--- src/rtl/fm_sb_pkg.sv ---
// Shared types and helpers for the FM spy-buffer blocks.
package fm_sb_pkg;

   typedef enum logic [1:0] {
      StIdle    = 2'd0,
      StCapture = 2'd1,
      StPost    = 2'd2,
      StFrozen  = 2'd3
   } fm_sb_cap_state_t;

   localparam logic [1:0] PB_MODE_SPY      = 2'd0;
   localparam logic [1:0] PB_MODE_PLAYBACK = 2'd1;

   // Smallest legal spy-memory word width that holds a tapped payload.
   function automatic int unsigned sb_round_width(input int unsigned tp_dw);
      if (tp_dw <= 32) return 32;
      else if (tp_dw <= 64) return 64;
      else if (tp_dw <= 128) return 128;
      else return 256;
   endfunction

endpackage

--- src/rtl/fm_sb_capture.sv ---
// Spy-buffer write front end: pads the monitor tap and writes it circularly
// into the spy memory with arm / trigger / post-trigger freeze control.
module fm_sb_capture
   import fm_sb_pkg::*;
#(
   parameter int unsigned TP_DW  = 51,
   parameter int unsigned SB_DW  = sb_round_width(TP_DW),
   parameter int unsigned MON_DW = 256,
   parameter int unsigned ADDR_W = 10
) (
   input  logic              clk,
   input  logic              rst,
   input  logic [MON_DW-1:0] fm_data,
   input  logic              fm_vld,
   input  logic [1:0]        pb_mode,
   input  logic              arm,
   input  logic              trig,
   input  logic [ADDR_W-1:0] post_trig,
   output logic              mem_we,
   output logic [ADDR_W-1:0] mem_addr,
   output logic [SB_DW-1:0]  mem_din,
   output logic              frozen,
   output logic              wrapped,
   output logic [ADDR_W-1:0] trig_addr,
   output logic [1:0]        state_o
);

   if (TP_DW > SB_DW || !(SB_DW == 32 || SB_DW == 64 || SB_DW == 128 || SB_DW == 256))
   begin : g_bad_width
      $fatal(1, "fm_sb_capture: illegal TP_DW/SB_DW combination");
   end

   fm_sb_cap_state_t  state_q, state_d;
   logic [ADDR_W-1:0] ptr_q, cnt_q, trig_addr_q, mem_addr_q;
   logic [SB_DW-1:0]  mem_din_q;
   logic              mem_we_q, wrapped_q;
   logic              spy, restart, active, wr, trig_hit;
   logic              unused_tap;

   assign unused_tap = ^fm_data[MON_DW-1:TP_DW];

   assign spy      = (pb_mode == PB_MODE_SPY);
   assign restart  = spy && arm;
   // The arm cycle itself never writes; capture starts on the following cycle.
   assign active   = spy && !arm && (state_q == StCapture || state_q == StPost);
   assign wr       = active && fm_vld;
   assign trig_hit = active && (state_q == StCapture) && trig;

   always_ff @(posedge clk) begin
      if (rst) state_q <= StIdle;
      else     state_q <= state_d;
   end

   // The trigger-cycle write counts toward post_trig, so post_trig=1 with a
   // valid word freezes straight away, like post_trig=0.
   always_comb begin
      state_d = state_q;
      if (!spy) begin
         state_d = StIdle;
      end else if (arm) begin
         state_d = StCapture;
      end else begin
         unique case (state_q)
            StCapture: begin
               if (trig) begin
                  if (post_trig == '0 || (fm_vld && post_trig == ADDR_W'(1))) state_d = StFrozen;
                  else state_d = StPost;
               end
            end
            StPost: if (fm_vld && cnt_q == ADDR_W'(1)) state_d = StFrozen;
            default: state_d = state_q;
         endcase
      end
   end

   always_comb begin
      frozen  = (state_q == StFrozen);
      state_o = state_q;
   end

   always_ff @(posedge clk) begin
      if (rst) begin
         ptr_q       <= '0;
         cnt_q       <= '0;
         wrapped_q   <= 1'b0;
         trig_addr_q <= '0;
         mem_we_q    <= 1'b0;
         mem_addr_q  <= '0;
         mem_din_q   <= '0;
      end else begin
         mem_we_q <= wr;
         if (restart) begin
            ptr_q       <= '0;
            cnt_q       <= '0;
            wrapped_q   <= 1'b0;
            trig_addr_q <= '0;
         end else begin
            if (wr) begin
               mem_addr_q <= ptr_q;
               mem_din_q  <= SB_DW'(fm_data[TP_DW-1:0]);
               ptr_q      <= ptr_q + 1'b1;
               if (&ptr_q) wrapped_q <= 1'b1;
            end
            if (trig_hit) begin
               trig_addr_q <= ptr_q;
               cnt_q       <= post_trig - ADDR_W'(fm_vld);
            end else if (wr && state_q == StPost) begin
               cnt_q <= cnt_q - 1'b1;
            end
         end
      end
   end

   assign mem_we    = mem_we_q;
   assign mem_addr  = mem_addr_q;
   assign mem_din   = mem_din_q;
   assign wrapped   = wrapped_q;
   assign trig_addr = trig_addr_q;

endmodule

--- config.mk ---
export PLATFORM = asap7
export DESIGN_NAME = fm_sb_capture
export DESIGN_NICKNAME = d
export VERILOG_FILES = /design/src/rtl/fm_sb_pkg.sv /design/src/rtl/fm_sb_capture.sv
export SDC_FILE = /design/constraint.sdc
export NUM_CORES = 1
export LEC_CHECK = 0
export BUFFER_PORTS_ARGS = -buffer_cell BUFx2_ASAP7_75t_R
export CAP_MARGIN = 20
export CORE_AREA = 2 2 16 16.2
export CORNER = TC
export DETAILED_ROUTE_END_ITERATION = 16
export DIE_AREA = 0 0 18 18.2
export PLACE_DENSITY = 0.75
export SYNTH_ARGS = -nofsm -noshare
export SYNTH_HDL_FRONTEND = slang
export SYNTH_SLANG_ARGS = --single-unit
export TNS_END_PERCENT = 100
--- constraint.sdc ---
# times in ps, capacitances in fF
create_clock -name clk -period 260 [get_ports clk]
set_input_delay 39 -clock clk [delete_from_list [all_inputs] [get_ports clk]]
set_output_delay 39 -clock clk [all_outputs]
set_load 1 [all_outputs]
======== Yosys cells after proc, flatten, opt, wreduce, memory -nomap -nowiden ========
Index checks and enable logic that the tools add are counted.
word-level totals
  register bits after elaboration ......... 95
  bits in latches ......................... 0
  RAM bits ................................ 0
  bits in read-only memories .............. 0
  logic and storage cells ................. 54
  memories kept ........................... 0
cells by class
  add/sub/neg operators ................... 3
  multipliers ............................. 0
  div/mod/pow operators ................... 0
  magnitude comparators ................... 0
  equality and inequality tests ........... 9
  shift operators ......................... 0
  multiplexer cells ....................... 7
  bitwise gates (word level) .............. 2
  reductions and logical operators ........ 24
operator list
  cell                                                                  number
  10-bit by 1-bit == test with 1-bit output, second input constant      2
  10-bit two-way mux                                                    2
  11-bit AND reduction                                                  1
  10-bit by 1-bit adder with 10-bit output, second input constant       1
  10-bit zero test                                                      1
  10-bit by 1-bit subtractor with 10-bit output                         1
  10-bit by 1-bit subtractor with 10-bit output, second input constant  1
  1-bit logical AND                                                     9
  3-bit != test, second input constant                                  2
  3-bit AND reduction                                                   2
  2-bit == test, second input constant                                  2
  2-bit two-way mux                                                     2
  2-bit != test, second input constant                                  2
  2-bit case mux with 2 select lines                                    1
  2-bit nonzero test                                                    2
  2-bit OR reduction                                                    2
  3-bit nonzero test                                                    1
  3-bit OR reduction                                                    1
  2-bit by 1-bit == test with 1-bit output, second input constant       1
  2-bit zero test                                                       1
  1-bit logical OR                                                      2
  1-bit two-way mux                                                     2
  1-bit inverter                                                        2
  2-bit AND reduction                                                   1
  1-bit zero test                                                       1

======== Logic depth before layout (Yosys ltp) ========
Gate-level depths: netlist of the first run.
  depth after elaboration ................. 7
  depth in mapped cells ................... 7
  depth with buffers taken out ............ 5

======== Worst setup path after synthesis of the first run ========
Ideal clock, no wire load.
  path kind ............................... register -> register
  from .................................... register state_q[0], in the netlist state_o[0]
  to ...................................... register ptr_q[8]
  data arrival time ....................... 258.4 ps
  required time ........................... 245.1 ps
  path slack .............................. -13.3 ps
  cell stages (with the launch flop) ...... 8
  path buffers ............................ 2
  period minus slack after synthesis ...... 273.3 ps
  cells stage by stage .................... DFFHQNx1 BUFx6f XNOR2x1 OR5x1 BUFx6f OR5x1 XNOR2x1 AND2x4
between the ends
  cells in the longest elaborated chain, start to end .. 4
ends and longest elaborated chain
  item                                                                              RTL line              RTL
  from (decl)                                                                       fm_sb_capture.sv:33   fm_sb_cap_state_t state_q, state_d;
  from (signal assigned)                                                            fm_sb_capture.sv:50   if (rst) state_q <= StIdle;
  from (signal assigned)                                                            fm_sb_capture.sv:51   else state_q <= state_d;
  2-bit by 1-bit == test with 1-bit output / 2-bit == test (equally long branches)  fm_sb_capture.sv:45   assign active = spy && !arm && (state_q == StCapture || state_q == StPost);
  1-bit logical OR *                                                                fm_sb_capture.sv:45
  1-bit logical AND *                                                               fm_sb_capture.sv:45
  1-bit logical AND *                                                               fm_sb_capture.sv:46   assign wr = active && fm_vld;
  to (signal assigned)                                                              fm_sb_capture.sv:101  ptr_q <= ptr_q + 1'b1;
  to (decl)                                                                         fm_sb_capture.sv:34   logic [ADDR_W-1:0] ptr_q, cnt_q, trig_addr_q, mem_addr_q;
Every way passes the cells marked *; elsewhere a longest branch is shown, timed or not.
A chain may end at the register's enable or synchronous reset.

======== Final worst setup path of the first run ========
  from .................................... register state_q[1], in the netlist state_o[1]
  to ...................................... register ptr_q[8]
Same word-level chain as after synthesis.

==> results of run 1 <==
-- cell usage in the layout, fill, tap and decap left out, types with 3 or more instances in the layout --
| cell | netlist | final |
|---|---|---|
| AND2x2 | 10 | 10 |
| AND3x1 | 12 | 12 |
| AND4x1 | 5 | 3 |
| AND5x1 | 3 | 3 |
| AO21x1 | 7 | 7 |
| AOI21x1 | 6 | 6 |
| BUFx2 | 38 | 145 |
| BUFx24 | 0 | 3 |
| BUFx3 | 0 | 47 |
| BUFx4 | 0 | 9 |
| BUFx6f | 3 | 4 |
| DFFHQNx1 | 95 | 95 |
| INVx1 | 93 | 91 |
| NAND2x1 | 29 | 29 |
| NOR2x1 | 7 | 7 |
| OA211x2 | 77 | 77 |
| OA21x2 | 8 | 8 |
| OAI21x1 | 4 | 4 |
| OR2x2 | 56 | 56 |
| OR3x1 | 12 | 12 |
| OR4x1 | 7 | 7 |
| OR5x1 | 5 | 5 |
| TIELOx1 | 1 | 13 |
| XNOR2x2 | 11 | 11 |
-- per-layer routing --
layer  routed length (um)  vias up  track usage, %
M7                      0        -               0
M6                      0        0               0
M3                    548      335            8.18
M4                    234       56            4.02
M1                      -     1972               -
M2                    724     2491            14.5
M5                     76        0            1.74
-- worst max-delay path by stage --
stage          startpoint        to  slack (ps)  cells after the start
6_report       state_o[1]  ptr_q[8]           2                      5
5_1_grt        state_o[1]  ptr_q[8]          -6                      5
4_1_cts        state_o[1]  ptr_q[8]           1                      5
3_5_place_dp          arm  ptr_q[8]         -13                      6
3_3_place_gp          arm  ptr_q[8]         -13                      6
2_1_floorplan  state_o[0]  ptr_q[8]         -13                      7
-- power groups by stage --
stage	Combinational [mW]	Sequential, mW	Clock [mW]
2_1_floorplan	0.0265	0.452	0
5_1_grt	0.0564	0.432	0.379
3_5_place_dp	0.0525	0.452	0
4_1_cts	0.0532	0.432	0.367
3_3_place_gp	0.0522	0.452	0
6_report	0.0534	0.432	0.361
-- registers in the layout, indices dropped and copies added, names as in the netlist --
signal	cells
trig_addr	10
mem_addr	10
wrapped	1
cnt_q	10
mem_din	51
ptr_q	10
state_o	2
mem_we	1
-- cells in the mapped netlist --
cell	count
INVx1	93
AND2x2	10
BUFx6f	3
NOR3x1	1
OR3x1	12
XOR2x2	1
AND3x1	12
OAI21x1	4
TIELOx1	1
OR4x1	7
AOI21x1	6
BUFx2	38
AO32x1	1
OR2x2	56
XNOR2x1	2
AO221x1	2
AO21x1	7
AND5x1	3
AND4x1	5
AND2x4	1
NAND2x1	29
OA211x2	77
NOR2x1	7
OR5x1	5
DFFHQNx1	95
NAND3x1	1
OA21x2	8
OAI22x1	1
XNOR2x2	11
-- tightest hold or removal path: cells and delay by family --
family	cells	cell delay (ps)
buf+inv	3	51
simple gates	1	12
-- area by class of cell --
class,instances,area [um^2]
clock buffers,12,2.23
multi-input cells,269,28.1
well taps,104,3.03
tie cells,13,0.569
inverters,93,4.10
clock inverters,4,0.525
flip-flops and latches,95,27.7
fillers,954,114
repair buffers,197,15.5
-- stage by stage --
step                      TNS (ps)  power, mW  cells
final                            0      0.846    787
after global routing         -10.9      0.868    787
after CTS                        0      0.852    785
after detailed placement     -50.2      0.504    766
after global placement       -40.2      0.504    766
after floorplan              -28.4      0.478    511
-- what timing repair did --
item                                    4_1_cts  5_1_grt
setup buffers                                 2        1
hold buffers                                  1        1
hold endpoints to repair                      1        1
pin swaps                                     1        0
endpoints found under the setup margin       13       12
gates cloned                                  0        0
resized for setup                             1        3
-- kinds of logic after synthesis --
kind of cell | after synthesis
AND/OR/NAND/NOR | 149
other | 1
buffers and inverters | 134
AO/OA/AOI/OAI | 106
XOR/XNOR | 14
flip-flops | 95
==> results_dict.tcl, run 1 <==
set metrics [dict create \
    initial_core_util_pct 32.2 \
    outcome "finished clean" \
    crit_chain "XNOR2x1 > OR5x1 > OR5x1 > XNOR2x1 > AND2x4" \
    gr-usage-all-layers_pct 5.69 \
    grt_max_degree 39 \
    fmax_mhz 3870 \
    htree_num_levels 3 \
    first_global_vias 4342 \
    clkTransAtPathRegs_ps 29 \
    synthToLayoutAreaGrowth_pct 29.5 \
    fin_skew_ps 5.70 \
    power_density_nw_per_um2 10400 \
    synth_warnings 1 \
    hold_viol 0 \
    min_path_cells 4 \
    p_int_mw 0.650 \
    synthTopCellsByArea "DFFHQNx1 44%, OA211x2 14%, OR2x2 7.8%" \
    cts_tree "built" \
    synth_compound_area_share_pct 19.2 \
    cpLargestDelayFamily "simple AND/OR/NAND/NOR gates" \
    combPwrFrac_pct 6.3 \
    synth_cells 499 \
    utilization_pct 41.8 \
    hold_path_class "in -> reg" \
    hpwl_um 1260 \
    clock_power_share_pct 42.6 \
    worst-r2r-cell-count 5 \
    p_sw_share_pct 23.2 \
    syn_avg_cell_area_um2 0.126 \
    post-place-ws_ps -13.2 \
    seq_area_frac_synth_pct 43.9 \
    drive_gt1_share_pct 55.8 \
    grt_overflow 0 \
    grt_first_pass_wirelength_um 2360 \
    hold_path.startpoint "rst" \
    yosys.area_share.simple_pct 21.6 \
    wirelength_um 1580 \
    antenna_cells 0 \
    port-buffer-count 143 \
    die_w_um 18 \
    fin_hold_ws_ps 19.4 \
    cp_max_fo 6 \
    syn_area_um2 63.1 \
    yosysTopAreaCell "DFFHQNx1" \
    crit_path_end_kind "flop" \
    via_per_inst 6.17 \
    synth_top_area_share_pct 43.9 \
    root_buffer "BUFx4" \
    rsz0062_at_grt "yes" \
    max-slew-margin-rel_pct 73.4 \
    synth_comb_area_leader "simple AND/OR/NAND/NOR gates" \
    tightestPinTransition_ps 85.1 \
    first_iter_violations 119 \
    crit_type "reg -> reg" \
    die_y_um 18.2 \
    slowest_delay_ps 63 \
    start_kind "flop" \
    vias 4854 \
    reg2reg_to "ptr_q[8]" \
    firstDrtPassIters 4 \
    rrSetupSlack_ps 2 \
    cts_made_buffers 9 \
    final_cell_area_um2 81.7 \
    routabilityCongestion 0.544 \
    irDropWorstVdd_v 0.00422 \
    slowest_stage "DFFHQNx1" \
    num_rows 52 \
    dpl_cell_area_um2 78.4 \
    finalNetCount 951 \
    p_leak_nw 90.7 \
    ios 362 \
    clock_sinks 95 \
    path_buf_inv 0 \
    drv_slew 0 \
    synth-xor-area-share_pct 3.61 \
    clockBufferDepth 2 \
    power.switching_mw 0.196 \
    required_ps 317 \
    setup_viol 0 \
    synthAdderAreaFrac_pct 0 \
    antenna_left 0 \
    synth_seq_cells 95 \
    seqPwrFrac_pct 51.1 \
    remaining_drc_errors 0 \
    wl_per_cell_um 2.01 \
    cap_violations 0 \
    setup_ws_ps 1.53 \
    timing.rr.start "state_o[1]" \
    synth.distinct_cells 29 \
    min_to "mem_we" \
    die_area_um2 328 \
    min_period_ps 258 \
    arrival_ps 315 \
    core_area_um2 196 \
    clk_latency_ps 68 \
    fin_crit_sh_pct 99.4 \
]
Note: power is estimated with default switching activity, not from simulation.
==> run 2, diff against run 1 <==
ABC_AREA = 1   (was unset)
CORE_AREA = 2 2 16.5 16.7   (was 2 2 16 16.2)
DIE_AREA = 0 0 18.5 18.7   (was 0 0 18 18.2)
HOLD_SLACK_MARGIN = 6.0   (was unset)
PLACE_DENSITY = 0.67   (was 0.75)
==> results_dict.tcl, run 2 <==
set metrics [dict create \
    cts_made_buffers 9 \
    port-buffer-count 143 \
    synthFlopType "DFFHQNx1" \
    core_area_um2 206 \
    die_area_um2 346 \
    routabilityCongestion 0.519 \
    outcome "finished clean" \
    seq_area_frac_synth_pct 40.9 \
    synthToLayoutAreaGrowth_pct 36.7 \
    gr-usage-all-layers_pct 5.97 \
    grt_overflow 0 \
    final_common_cell "BUFx2" \
    cp_common_cell "OA21x2" \
    largest_reg_flops 51 \
    netlist_top_cells_count "137 x OA21x2, 105 x INVx1, 95 x DFFHQNx1, 34 x BUFx2, 34 x NAND2x1" \
    arrival_ps 310 \
    hold_path_class "in -> reg" \
    synth_warnings 1 \
    synth_most_common_cell "OA21x2" \
    remaining_drc_errors 0 \
    path_buf_inv 1 \
    p_leak_nw 98.4 \
    die_y_um 18.7 \
    yosysTopAreaCell "DFFHQNx1" \
    synth_cells 554 \
    die_w_um 18.5 \
    fill_cells 1080 \
    clock_sinks 95 \
    fin_skew_ps 5.78 \
    seq_area_um2 27.7 \
    crit_path_end_kind "flop" \
    via_per_inst 5.84 \
    min_period_ps 255 \
    grt_max_degree 48 \
    ios 362 \
    slowest_stage "DFFHQNx2" \
    post-place-ws_ps -1.20 \
    cap_violations 0 \
    antenna_cells 0 \
    syn_area_um2 67.7 \
    tightestPinTransition_ps 69.4 \
    rsz0062_at_grt "yes" \
    hold_viol 0 \
    power_mw 0.823 \
    clk_latency_ps 68 \
    setup_viol 0 \
    root_buffer "BUFx4" \
    synthTopCellsByArea "DFFHQNx1 41%, OA21x2 21%, INVx1 6.8%" \
    first_global_vias 5056 \
    setup_ws_ps 5.07 \
    hpwl_um 1330 \
    async_flop_share_pct 0 \
    initial_core_util_pct 32.8 \
    synth_top_area_share_pct 40.9 \
    wl_per_cell_um 1.87 \
    mostFrequentLayoutCells "250 x BUFx2, 137 x OA21x2, 104 x INVx1" \
    irDropWorstVdd_v 0.00264 \
    synth_seq_cells 95 \
    slowest_delay_ps 76 \
    dp_cells 802 \
    clkTransAtPathRegs_ps 32 \
    max-slew-margin-rel_pct 78.3 \
    firstDrtPassIters 4 \
    vias 5416 \
    cpLargestDelayFamily "flip-flops" \
    crit_chain "XNOR2x1 > NOR2x2 > BUFx10 > OA21x2 > OA21x2" \
    syn_avg_cell_area_um2 0.122 \
    wirelength_um 1740 \
    drv_slew 0 \
    drive_gt1_share_pct 56.6 \
    grt_first_pass_wirelength_um 2660 \
    start_kind "flop" \
    fin_hold_ws_ps 9.69 \
    antenna_left 0 \
    fmax_mhz 3920 \
    cts_tree "built" \
    fin_crit_sh_pct 98.0 \
    synth.distinct_cells 27 \
    finalNetCount 1090 \
    final_cell_area_um2 92.5 \
    clockBufferDepth 2 \
    num_rows 53 \
    cp_max_fo 47 \
    dpl_cell_area_um2 81.6 \
    power_density_nw_per_um2 8900 \
    crit_type "reg -> reg" \
    multiInputGateArea_um2 31.9 \
    required_ps 315 \
    fin_cells 928 \
    htree_num_levels 3 \
    first_iter_violations 56 \
]
-- run 2: cell count changes after synthesis, moves of 17 or more --
cell	previous run	this run
OR2x2	56	0
OA211x2	77	0
NOR2x1	7	27
OAI21x1	4	21
AOI21x1	6	31
OA21x2	8	137
-- run 2: logic make-up after synthesis --
logic type | after synthesis | share of synthesized area, %
buf+inv | 151 | 11.9
compound gates | 202 | 31.3
other cells | 1 | 0.0646
xor+xnor | 4 | 0.970
flops | 95 | 40.9
simple gates | 101 | 14.8
-- run 2: worst paths after layout --
kind                                      to  slack (ps)  depth (start not counted)    startpoint
worst max register to register   mem_din[20]           5                          5    state_o[0]
worst max-delay path             mem_din[20]           5                          5    state_o[0]
worst min register to register  trig_addr[1]          53                          1  trig_addr[1]
worst min-delay path                cnt_q[8]          10                          4  post_trig[8]
-- run 2: area by class of cell --
cell class / count / area share, %
clock buffer: 12 / 1.91
inverter: 111 / 5.39
multi-input combinational: 307 / 34.4
tap: 106 / 3.34
clock inverter: 4 / 0.962
sequential: 95 / 30.0
tie: 13 / 0.615
timing repair buffer: 280 / 23.4
-- run 2: layer usage --
layer / global-route usage (%) / routed length, um
M7: 0 / 0
M6: 0 / 0
M5: 1.94 / 67
M4: 2.81 / 208
M3: 9.71 / 670
M2: 15.0 / 793
-- run 2: timing repair --
item	4_1_cts	5_1_grt
hold buffers	96	11
setup buffers	0	3
gates resized for setup	2	2
hold endpoints to repair	55	11
pin swaps	0	1
setup endpoints to repair	19	51
-- run 2: worst register-to-register path, delay by kind of cell (launching register included) --
kind,cells,stage delay (ps)
and+or+nand+nor,1,21
AOI/OAI and AO/OA,2,75
buffers and inverters,1,32
DFF,1,76
xor gates and xnor gates,1,38
-- run 2: through the flow --
stage               setup TNS (ps)  utilization (%)
detailed placement           -2.56             39.5
finish                           0             44.8
global route                 -4.08             44.8
global placement                 0             39.5
floorplan                        0                -
CTS                              0             44.2
-- run 2: where the power goes --
group / switching [mW] / internal (mW)
registers: 0.000533 / 0.431
logic: 0.0366 / 0.0466
clock network: 0.164 / 0.145
total: 0.201 / 0.622
==> run 3, diff against run 2 <==
MAX_ROUTING_LAYER = M5   (was unset)
PLACE_DENSITY = 0.68   (was 0.67)
==> results_dict.tcl, run 3 (synthesized netlist as in run 2, its figures left out) <==
set metrics [dict create \
    outcome "finished clean" \
    grt_first_pass_wirelength_um 2570 \
    wl_m4_um 209 \
    antenna_cells 0 \
    ios 362 \
    final_common_cell "BUFx2" \
    die_y_um 18.7 \
    core_area_um2 206 \
    cts_made_buffers 9 \
    start_kind "flop" \
    fmax_mhz 3980 \
    required_ps 327 \
    firstDrtPassIters 4 \
    seq_area_um2 27.7 \
    die_w_um 18.5 \
    clock_sinks 95 \
    clk_latency_ps 67 \
    drv_slew 0 \
    arrival_ps 319 \
    crit_path_end_kind "flop" \
    routabilityCongestion 0.548 \
    wl_per_cell_um 1.88 \
    max-slew-margin-rel_pct 79.3 \
    fin_crit_sh_pct 96.6 \
    largest_reg_flops 51 \
    rsz0062_at_grt "yes" \
    seqPwrFrac_pct 50.5 \
    cp_max_fo 3 \
    hpwl_um 1350 \
    setup_viol 0 \
    synthToLayoutAreaGrowth_pct 35.4 \
    crit_chain "BUFx3 > INVx2 > NAND2x1 > BUFx3 > OR3x1 > OAI21x1 > NOR2x1 > INVx1 > AOI21x1 > BUFx2" \
    htree_num_levels 3 \
    multiInputGateArea_um2 31.9 \
    cp_common_cell "BUFx3" \
    clkTransAtPathRegs_ps 29 \
    grt_max_degree 31 \
    finalNetCount 1078 \
    slowest_stage "DFFHQNx2" \
    fin_skew_ps 5.21 \
    die_area_um2 346 \
    min_period_ps 251 \
    antenna_left 0 \
    tightestPinTransition_ps 66.2 \
    power_mw 0.853 \
    slowest_delay_ps 73 \
    first_iter_violations 59 \
    crit_type "reg -> reg" \
    dpl_cell_area_um2 81.6 \
    clock_power_share_pct 40.2 \
    hold_viol 0 \
    p_leak_nw 97.9 \
    grt_overflow 0 \
    drive_gt1_share_pct 55.8 \
    p_sw_share_pct 22.9 \
    cap_violations 0 \
    wirelength_um 1720 \
    combPwrFrac_pct 9.3 \
    initial_core_util_pct 32.8 \
    wl_m3_um 634 \
    clockBufferDepth 2 \
    power_density_nw_per_um2 9310 \
    finalSetupTns_ps 0 \
    num_rows 53 \
    p_int_mw 0.658 \
    power.switching_mw 0.195 \
    gr-usage-all-layers_pct 7.54 \
    remaining_drc_errors 0 \
    m2_length_um 805 \
    cts_tree "built" \
    fill_cells 1081 \
    vias 5315 \
    final_cell_area_um2 91.6 \
    mostFrequentLayoutCells "237 x BUFx2, 137 x OA21x2, 104 x INVx1" \
    hold_path_class "in -> reg" \
    first_global_vias 4815 \
    via_per_inst 5.80 \
    port-buffer-count 143 \
    irDropWorstVdd_v 0.00232 \
    root_buffer "BUFx4" \
]
## run 3: cell types whose count changed in the layout (fill, tap and decap cells not counted), sizes merged
| cell | change |
|---|---|
| CKINVDC | -1 |
| INV | -1 |
| BUF | -10 |
## run 3: area by class of cell
type / instances / share of cell area, %
clock buffer: 14 / 2.53
clock inverter: 2 / 0.477
tie: 13 / 0.621
tap: 106 / 3.37
sequential: 95 / 30.2
multi-input combinational: 307 / 34.8
timing repair buffer: 268 / 22.5
inverter: 111 / 5.44
## run 3: worst paths after layout
| kind | slack (ps) | from | cells past startpoint | to |
|---|---|---|---|---|
| max reg2reg | 9 | state_o[1] | 10 | state_o[0] |
| max | 9 | state_o[1] | 10 | state_o[0] |
| min reg2reg | 52 | trig_addr[1] | 1 | trig_addr[1] |
| min | 10 | rst | 3 | mem_we |
## run 3: power groups by stage
stage | Combinational (mW) | Clock, mW | Sequential (mW)
2_1_floorplan | 0.0331 | 0 | 0.451
3_3_place_gp | 0.0554 | 0 | 0.450
3_5_place_dp | 0.0556 | 0 | 0.450
4_1_cts | 0.0705 | 0.347 | 0.431
5_1_grt | 0.0842 | 0.361 | 0.431
6_report | 0.0795 | 0.343 | 0.431
## run 3: per-layer routing
layer	up-vias	part of all wire (%)	global-route usage, %
M1	2225	-	-
M3	258	37	8.99
M2	2774	47	14.7
M4	58	12	3.02
M6	0	0	-
M7	-	0	-
M5	0	4.3	1.93
## run 3: worst max-delay path, delay by kind of cell, from the launching register on
| kind | cells | cell delay, ps |
|---|---|---|
| buffers and inverters | 5 | 90 |
| AOI/OAI and AO/OA | 2 | 33 |
| and+or+nand+nor | 3 | 55 |
| DFF | 1 | 73 |
## run 3: timing repair
action	4_1_cts	5_1_grt
setup endpoints to repair	18	49
hold endpoints to repair	56	38
hold buffers	56	38
setup buffers	0	4
resized for setup	1	1
## run 3: metrics by stage
step / utilization (%) / instances / worst slack (ps) / hold WS, ps
after floorplan: - / 566 / 0.542 / 36.4
after global placement: 39.5 / 802 / -1.13 / 52.8
after detailed placement: 39.5 / 802 / -3.48 / 53.5
after CTS: 42.9 / 874 / 0.990 / 6.14
after global routing: 44.4 / 916 / -1.21 / 4.96
final: 44.4 / 916 / 8.76 / 9.68
